`src/rtl/memref_mp_pkg.sv`:
```
// memref_mp_pkg: shared constants and helpers for the multi-port memref model.
//   MAX_PORTS   upper bound on read/write port counts
//   clog2_min1  address width helper, never returns less than 1 (SIZE=1 still needs one bit)
package memref_mp_pkg;

  localparam int unsigned MAX_PORTS = 8;

  function automatic int unsigned clog2_min1(input int unsigned n);
    return (n <= 1) ? 32'd1 : 32'($clog2(n));
  endfunction

endpackage

```
`src/rtl/memref_mp_if.sv`:
```
// memref_mp_if: kernel <-> memory bus for memref_mp.
//   master (kernel): drives rd_en/rd_addr/wr_en/wr_addr/wr_data, receives rd_valid/rd_data/rd_oob/wr_conflict
//   slave  (memory): the mirror image
// Addresses and data are packed per port: port p at [p*ADDR_W +: ADDR_W] / [p*WIDTH +: WIDTH].
interface memref_mp_if
  import memref_mp_pkg::*;
#(
  parameter int unsigned WIDTH = 32,
  parameter int unsigned SIZE  = 64,
  parameter int unsigned NRD   = 2,
  parameter int unsigned NWR   = 1
);
  localparam int unsigned ADDR_W = clog2_min1(SIZE);

  logic [NRD-1:0]        rd_en;
  logic [NRD*ADDR_W-1:0] rd_addr;
  logic [NRD-1:0]        rd_valid;
  logic [NRD*WIDTH-1:0]  rd_data;
  logic [NRD-1:0]        rd_oob;
  logic [NWR-1:0]        wr_en;
  logic [NWR*ADDR_W-1:0] wr_addr;
  logic [NWR*WIDTH-1:0]  wr_data;
  logic                  wr_conflict;

  modport master (
    output rd_en, rd_addr, wr_en, wr_addr, wr_data,
    input  rd_valid, rd_data, rd_oob, wr_conflict
  );

  modport slave (
    input  rd_en, rd_addr, wr_en, wr_addr, wr_data,
    output rd_valid, rd_data, rd_oob, wr_conflict
  );

endinterface

```
`src/rtl/memref_mp_rd_pipe.sv`:
```
// memref_mp_rd_pipe: read-result delay line of DEPTH registers ({valid, oob, data}).
//   clk, rst_n          clock, async active-low reset (flushes in-flight results)
//   i_valid/i_oob/i_data  result sampled at the read edge
//   o_valid/o_oob/o_data  result DEPTH cycles later; o_data holds while o_valid=0
module memref_mp_rd_pipe #(
  parameter int unsigned WIDTH = 32,
  parameter int unsigned DEPTH = 1
) (
  input  logic             clk,
  input  logic             rst_n,
  input  logic             i_valid,
  input  logic             i_oob,
  input  logic [WIDTH-1:0] i_data,
  output logic             o_valid,
  output logic             o_oob,
  output logic [WIDTH-1:0] o_data
);
  localparam int unsigned PW  = WIDTH + 2;
  localparam int          NST = int'(DEPTH) - 1;

  logic [PW-1:0]    w_tail;
  logic             r_valid;
  logic             r_oob;
  logic [WIDTH-1:0] r_data;

  // Intermediate stages; the output register below is the last of DEPTH stages.
  if (NST > 0) begin : g_shift
    logic [PW-1:0] r_stage [NST];

    always_ff @(posedge clk or negedge rst_n) begin
      if (!rst_n) begin
        for (int k = 0; k < NST; k++) r_stage[k] <= '0;
      end else begin
        r_stage[0] <= {i_valid, i_oob, i_data};
        for (int k = 1; k < NST; k++) r_stage[k] <= r_stage[k-1];
      end
    end

    assign w_tail = r_stage[NST-1];
  end else begin : g_direct
    assign w_tail = {i_valid, i_oob, i_data};
  end

  // Output stage: data only updates on a valid result so it holds between results.
  always_ff @(posedge clk or negedge rst_n) begin
    if (!rst_n) begin
      r_valid <= 1'b0;
      r_oob   <= 1'b0;
      r_data  <= '0;
    end else begin
      r_valid <= w_tail[PW-1];
      r_oob   <= w_tail[PW-1] & w_tail[PW-2];
      if (w_tail[PW-1]) r_data <= w_tail[WIDTH-1:0];
    end
  end

  assign o_valid = r_valid;
  assign o_oob   = r_oob;
  assign o_data  = r_data;

endmodule

```
`src/rtl/memref_mp.sv`:
```
// memref_mp: multi-port memory model behind a kernel's memref ports.
//   clk   clock, all state on rising edge
//   rst   async active-low reset (read pipelines and wr_conflict cleared, array kept)
//   bus   memref_mp_if.slave: NRD read ports, NWR write ports, wr_conflict pulse
// Reads are registered RD_LATENCY deep; out-of-range reads return 0 with rd_oob.
// Colliding writes: lowest port index wins, wr_conflict pulses the next cycle.
// Build option MEMREF_MP_BYPASS_EN: write-first (a read hitting a same-edge write
// returns the new data); undefined gives read-first (old data).
module memref_mp
  import memref_mp_pkg::*;
#(
  parameter int unsigned WIDTH      = 32,
  parameter int unsigned SIZE       = 64,
  parameter int unsigned NRD        = 2,
  parameter int unsigned NWR        = 1,
  parameter int unsigned RD_LATENCY = 1
) (
  input  logic         clk,
  input  logic         rst,
  memref_mp_if.slave   bus
);
  localparam int unsigned ADDR_W = clog2_min1(SIZE);

  typedef logic [WIDTH-1:0]  word_t;
  typedef logic [ADDR_W-1:0] addr_t;

  if (NRD < 1 || NRD > MAX_PORTS || NWR < 1 || NWR > MAX_PORTS || RD_LATENCY < 1) begin : g_bad_cfg
    $error("memref_mp: port count or read latency out of range");
  end

  word_t                 r_mem [SIZE];
  logic                  r_wr_conflict;

  addr_t [NWR-1:0]       w_wr_addr;
  word_t [NWR-1:0]       w_wr_data;
  logic  [NWR-1:0]       w_wr_act;
  logic  [NWR-1:0]       w_wr_win;
  logic                  w_conflict;

  addr_t [NRD-1:0]       w_rd_addr;
  logic  [NRD-1:0]       w_rd_oob;
  word_t [NRD-1:0]       w_rd_word;
  logic  [NRD-1:0]       w_pipe_valid;
  logic  [NRD-1:0]       w_pipe_oob;
  word_t [NRD-1:0]       w_pipe_data;

  assign w_wr_addr = bus.wr_addr;
  assign w_wr_data = bus.wr_data;
  assign w_rd_addr = bus.rd_addr;

  // Write arbitration: a port loses to any lower-index port writing the same in-range word.
  always_comb begin
    w_wr_act   = '0;
    w_wr_win   = '0;
    w_conflict = 1'b0;
    for (int q = 0; q < int'(NWR); q++)
      w_wr_act[q] = bus.wr_en[q] && (32'(w_wr_addr[q]) < SIZE);
    w_wr_win = w_wr_act;
    for (int q = 1; q < int'(NWR); q++) begin
      for (int p = 0; p < q; p++) begin
        if (w_wr_act[p] && w_wr_act[q] && (w_wr_addr[p] == w_wr_addr[q])) begin
          w_wr_win[q] = 1'b0;
          w_conflict  = 1'b1;
        end
      end
    end
  end

  // Backing array; winners always target distinct words.
  always_ff @(posedge clk) begin
    for (int q = 0; q < int'(NWR); q++)
      if (w_wr_win[q]) r_mem[w_wr_addr[q]] <= w_wr_data[q];
  end

  always_ff @(posedge clk or negedge rst) begin
    if (!rst) r_wr_conflict <= 1'b0;
    else      r_wr_conflict <= w_conflict;
  end

  // Read sample: array value (pre-write) or forwarded write data under bypass.
  always_comb begin
    w_rd_oob  = '0;
    w_rd_word = '0;
    for (int p = 0; p < int'(NRD); p++) begin
      w_rd_oob[p] = (32'(w_rd_addr[p]) >= SIZE);
      if (!w_rd_oob[p]) begin
        w_rd_word[p] = r_mem[w_rd_addr[p]];
`ifdef MEMREF_MP_BYPASS_EN
        for (int q = 0; q < int'(NWR); q++)
          if (w_wr_win[q] && (w_wr_addr[q] == w_rd_addr[p])) w_rd_word[p] = w_wr_data[q];
`endif
      end
    end
  end

  for (genvar p = 0; p < int'(NRD); p++) begin : g_rd
    memref_mp_rd_pipe #(
      .WIDTH (WIDTH),
      .DEPTH (RD_LATENCY)
    ) u_rd_pipe (
      .clk     (clk),
      .rst_n   (rst),
      .i_valid (bus.rd_en[p]),
      .i_oob   (w_rd_oob[p]),
      .i_data  (w_rd_word[p]),
      .o_valid (w_pipe_valid[p]),
      .o_oob   (w_pipe_oob[p]),
      .o_data  (w_pipe_data[p])
    );
  end

  assign bus.rd_valid    = w_pipe_valid;
  assign bus.rd_oob      = w_pipe_oob;
  assign bus.rd_data     = w_pipe_data;
  assign bus.wr_conflict = r_wr_conflict;

endmodule

```
`src/flat_wrapper.sv`:
```
// flat-port wrapper written by rule: the top's interface ports become plain ports
module memref_mp_flat import memref_mp_pkg::*;
#(
  parameter int unsigned WIDTH      = 32,
  parameter int unsigned SIZE       = 64,
  parameter int unsigned NRD        = 2,
  parameter int unsigned NWR        = 1,
  parameter int unsigned RD_LATENCY = 1
)
  (clk, rst, bus_rd_en, bus_rd_addr, bus_wr_en, bus_wr_addr, bus_wr_data, bus_rd_valid, bus_rd_data, bus_rd_oob, bus_wr_conflict);
  memref_mp_if #(.WIDTH(WIDTH), .SIZE(SIZE), .NRD(NRD), .NWR(NWR)) bus_i ();
  input  logic clk;
  input  logic rst;
  input wire logic [$bits(bus_i.rd_en)-1:0] bus_rd_en;
  input wire logic [$bits(bus_i.rd_addr)-1:0] bus_rd_addr;
  input wire logic [$bits(bus_i.wr_en)-1:0] bus_wr_en;
  input wire logic [$bits(bus_i.wr_addr)-1:0] bus_wr_addr;
  input wire logic [$bits(bus_i.wr_data)-1:0] bus_wr_data;
  output wire logic [$bits(bus_i.rd_valid)-1:0] bus_rd_valid;
  output wire logic [$bits(bus_i.rd_data)-1:0] bus_rd_data;
  output wire logic [$bits(bus_i.rd_oob)-1:0] bus_rd_oob;
  output wire logic [$bits(bus_i.wr_conflict)-1:0] bus_wr_conflict;
  assign bus_i.rd_en = bus_rd_en;
  assign bus_i.rd_addr = bus_rd_addr;
  assign bus_i.wr_en = bus_wr_en;
  assign bus_i.wr_addr = bus_wr_addr;
  assign bus_i.wr_data = bus_wr_data;
  assign bus_rd_valid = bus_i.rd_valid;
  assign bus_rd_data = bus_i.rd_data;
  assign bus_rd_oob = bus_i.rd_oob;
  assign bus_wr_conflict = bus_i.wr_conflict;
  memref_mp #(.WIDTH(WIDTH), .SIZE(SIZE), .NRD(NRD), .NWR(NWR), .RD_LATENCY(RD_LATENCY)) u_core (.clk(clk), .rst(rst), .bus(bus_i));
endmodule
```
`config.mk`:
```
export PLATFORM = asap7
export DESIGN_NAME = memref_mp_flat
export DESIGN_NICKNAME = d
export VERILOG_FILES = /design/src/rtl/memref_mp_pkg.sv /design/src/rtl/memref_mp_if.sv /design/src/rtl/memref_mp_rd_pipe.sv /design/src/rtl/memref_mp.sv /design/src/flat_wrapper.sv
export SDC_FILE = /design/constraint.sdc
export NUM_CORES = 2
export LEC_CHECK = 0
export ABC_AREA = 1
export BUFFER_PORTS_ARGS = -buffer_cell BUFx4_ASAP7_75t_R
export CORE_ASPECT_RATIO = 1.25
export CORE_MARGIN = 1
export CORE_UTILIZATION = 48
export CORNER = BC
export DETAILED_ROUTE_END_ITERATION = 16
export PLACE_DENSITY_LB_ADDON = 0.2
export SLEW_MARGIN = 40
export SYNTH_ARGS = -nofsm -noshare
export SYNTH_HDL_FRONTEND = slang
export SYNTH_SLANG_ARGS = --single-unit
```
`constraint.sdc`:
```
# times in ps, capacitances in fF
create_clock -name clk -period 250 [get_ports clk]
set_clock_uncertainty 10 [all_clocks]
set_input_delay 12.5 -clock clk [delete_from_list [all_inputs] [get_ports clk]]
set_output_delay 12.5 -clock clk [all_outputs]
set_load 1 [all_outputs]
```
==> impl_metrics.py <==
metrics = {
    "critical_path": {
        "crit_fanout": 40,
        "worstSetupEndpointType": "register",
        "cp.required_ps": 327,
        "critPathLaunchType": "input port",
        "crit_arrival_ps": 360,
        "crit_type": "input port to register",
    },
    "logic_synthesis": {
        "ys_seq_area_share_pct": 32.7,
        "synthDistinctLibCells": 30,
        "yosys_register_bits": 2114,
        "syn_inst": 16300,
        "syn_avg_cell_area_um2": 0.117,
        "yosys_warnings": 1,
        "synthTopCellsByArea": "DFFHQNx1 (31%), NOR2x1 (13%), AO21x1 (13%)",
        "syn_area_mm2": 0.00190,
        "synthDominantCellAreaShare_pct": 31.4,
        "synth_top_cell_by_area": "DFFHQNx1",
    },
    "detailed_routing": {
        "routedWlPerCell_um": 3.63,
        "drc_errors": 0,
        "route.vias.total": 153000,
        "via_per_inst": 8.74,
        "wirelength_um": 63600,
        "drtIter0Drc": 2773,
        "antenna_left": 0,
        "dr.pass1.iters": 5,
    },
    "cts": {
        "cts_tree": "built",
        "numCtsBuffers": 114,
        "clock_path_buffers": 4,
        "insertion_delay_ps": 109,
        "path_clk_slew_ps": 14,
        "cts.htree.levels": 3,
        "cts_sinks": 2114,
        "cts_root_buffer": "BUFx16f",
        "post-cts-setup-buffer-count": 0,
    },
    "sta": {
        "slew_headroom_pct": 45.0,
        "post-route-period-util_pct": 113,
        "slew_viol_final": 0,
        "period_minus_slack_ps": 283,
        "hold_viol_final": 0,
        "rsz0062_at_grt": "no",
        "finalWorstSetupSlack_ps": -33.3,
        "fmax_mhz": 3530,
        "holdWs_ps": 12.6,
        "tightest_slew_ps": 176,
        "setup_viol": 4,
    },
    "floorplan": {
        "core_area_mm2": 0.00395,
        "die_w_um": 58.3,
        "chipHeight_um": 72.4,
        "die_area_mm2": 0.00422,
        "io-pin-count": 124,
        "rows": 260,
        "start_util_pct": 48.2,
    },
    "global_route": {
        "overflow": 0,
        "grt_pass1_vias": 125000,
        "grt_pass1_wl_um": 87100,
        "grt_util_all_layers_pct": 17.4,
        "grt_max_degree": 59,
    },
    "final_layout": {
        "nets": 16700,
        "area_delta_synth_final_pct": 7.73,
        "drive_gt1_share_pct": 25.4,
        "diodes": 0,
    },
    "status": {
        "status": "complete, but fails checks",
        "violations": "setup timing",
    },
    "min_path": {
        "hold_class": "input port to register",
    },
    "placed_design": {
        "gp_congestion": 0.623,
        "dpl.hpwl_um": 43900,
        "port_buffers": 120,
    },
    "power": {
        "irDropWorstVdd_uv": 10400,
        "power_density_mw_per_mm2": 19400,
        "p_leak_nw": 1270,
        "finalPower_mw": 39.7,
    },
    "run": {
        "max_cap_viol_count": 0,
    },
}
==> Yosys cell counts (all sizes together) <==
master        n
AND3         29
AOI21       491
TIEHI         1
NOR3         37
DFFASRHQN    66
AO21       2754
INV        1321
DFFHQN     2048
AND2         27
BUF        1518
TIELO         1
OA21       2014
AOI22        26
AOI211       81
NAND2      1098
AND4          8
OAI22         5
OAI21      1672
OR2         188
NOR2       2877
==> power by group <==
group | total, mW | internal [mW] | leakage (nW) | switching, mW
sequential | 17.2 | 15.7 | 313 | 1.49
clock | 12.5 | 7.53 | 65.5 | 4.94
combinational | 10.1 | 4.81 | 888 | 5.28
total | 39.7 | 28.0 | 1270 | 11.7
==> critical path, stage by stage <==
cell	delay, ps
BUFx2	11
BUFx2	13
BUFx12	18
BUFx3	40
BUFx24	25
OA21x2	38
OAI21x1	9
BUFx2	16
NOR2x1	6
BUFx2	15
OAI21x1	9
BUFx2	16
NOR2x1	7
BUFx2	15
OAI21x1	9
BUFx2	14
==> placed cells by master (no fill, tap or decap), types with 37 or more instances in the layout <==
cell type	synthesis	final
NOR2x1	2877	2877
AO21x1	2754	2754
DFFHQNx1	2048	2048
OA21x2	2014	2014
OAI21x1	1672	1672
INVx1	1314	1297
NAND2x1	1044	1042
BUFx3	293	652
BUFx6f	75	522
AOI21x1	491	491
BUFx2	1048	438
OR2x2	188	188
BUFx24	0	125
BUFx4	33	112
AOI211x1	81	81
DFFASRHQNx1	66	66
TIEHIx1	1	66
NAND2x2	54	56
NOR3x1	37	37
==> final timing paths <==
path	end	slack, ps	from	depth (start not counted)
setup / recovery	u_core.g_rd[1].u_rd_pipe.o_data[7]	-33	bus_rd_addr[6]	16
hold / removal	u_core.g_rd[1].u_rd_pipe.o_data[11]	13	bus_rd_addr[7]	11
setup reg to reg	u_core.g_rd[0].u_rd_pipe.o_data[1]	22	u_core.r_mem[41][1]	13
hold reg to reg	u_core.r_mem[36][5]	35	u_core.r_mem[36][5]	2
max in group asynchronous	u_core.g_rd[1].u_rd_pipe.o_data[3]	97	rst	11
min in group asynchronous	u_core.g_rd[0].u_rd_pipe.o_data[22]	37	rst	10
==> through the flow <==
step / std cells / setup TNS [ps] / setup WS [ps] / area (um^2) / utilization [%]
floorplan: 16300 / 0 / 67.2 / 1910 / -
global placement: 16900 / -565 / -33.5 / 1950 / 49.5
detailed placement: 16900 / -542 / -33.6 / 1950 / 49.5
CTS: 17500 / 0 / 0.103 / 2050 / 51.9
global route: 17500 / 0 / 3.15 / 2050 / 51.9
finish: 17500 / -57.7 / -33.3 / 2050 / 51.9
==> metal layers <==
metal	part of all wire, %	wire length [um]	GRT usage (%)	up-vias
M6	0.031	20	0.0290	8
M7	0.083	53	0.118	-
M4	13	8520	4.40	871
M3	50	31600	36.8	11200
M5	3.1	2000	3.48	20
M2	34	21400	39.4	87000
M1	-	-	-	54000
==> kinds of logic (layout without fill, tap and decap cells) <==
logic type / after synthesis / count (layout) / share of synthesized area [%]
AOI/OAI and AO/OA: 7043 / 7043 / 37.7
buffers and inverters: 2839 / 3252 / 9.67
DFF: 2114 / 2114 / 32.7
other: 2 / 69 / 0.00460
and+or+nand+nor: 4264 / 4264 / 19.9
==> flip-flops by register name (all words and copies together) (netlist names) <==
| name | count |
|---|---|
| u_core.g_rd.u_rd_pipe.o_data | 64 |
| u_core.g_rd.u_rd_pipe.o_valid | 2 |
| u_core.r_mem | 2048 |
==> timing repair <==
action | 4_1_cts | 5_1_grt
setup endpoints to repair | 10 | 1
pin swaps | 0 | 0
cloned | 0 | 0
gates resized for setup | 10 | 0
hold buffers | 421 | 1
endpoints found under the hold margin | 2173 | 1
==> area by class of cell <==
class / count / area [um^2]
fill: 21600 / 1900
sequential: 2114 / 622
multi-input combinational: 11300 / 1100
tie: 69 / 3.02
clock inverter: 21 / 2.51
tap: 782 / 22.8
inverter: 1321 / 58.9
timing repair buffer: 1723 / 181
clock buffer: 187 / 63.0
Note: power is estimated with default switching activity, not from simulation.
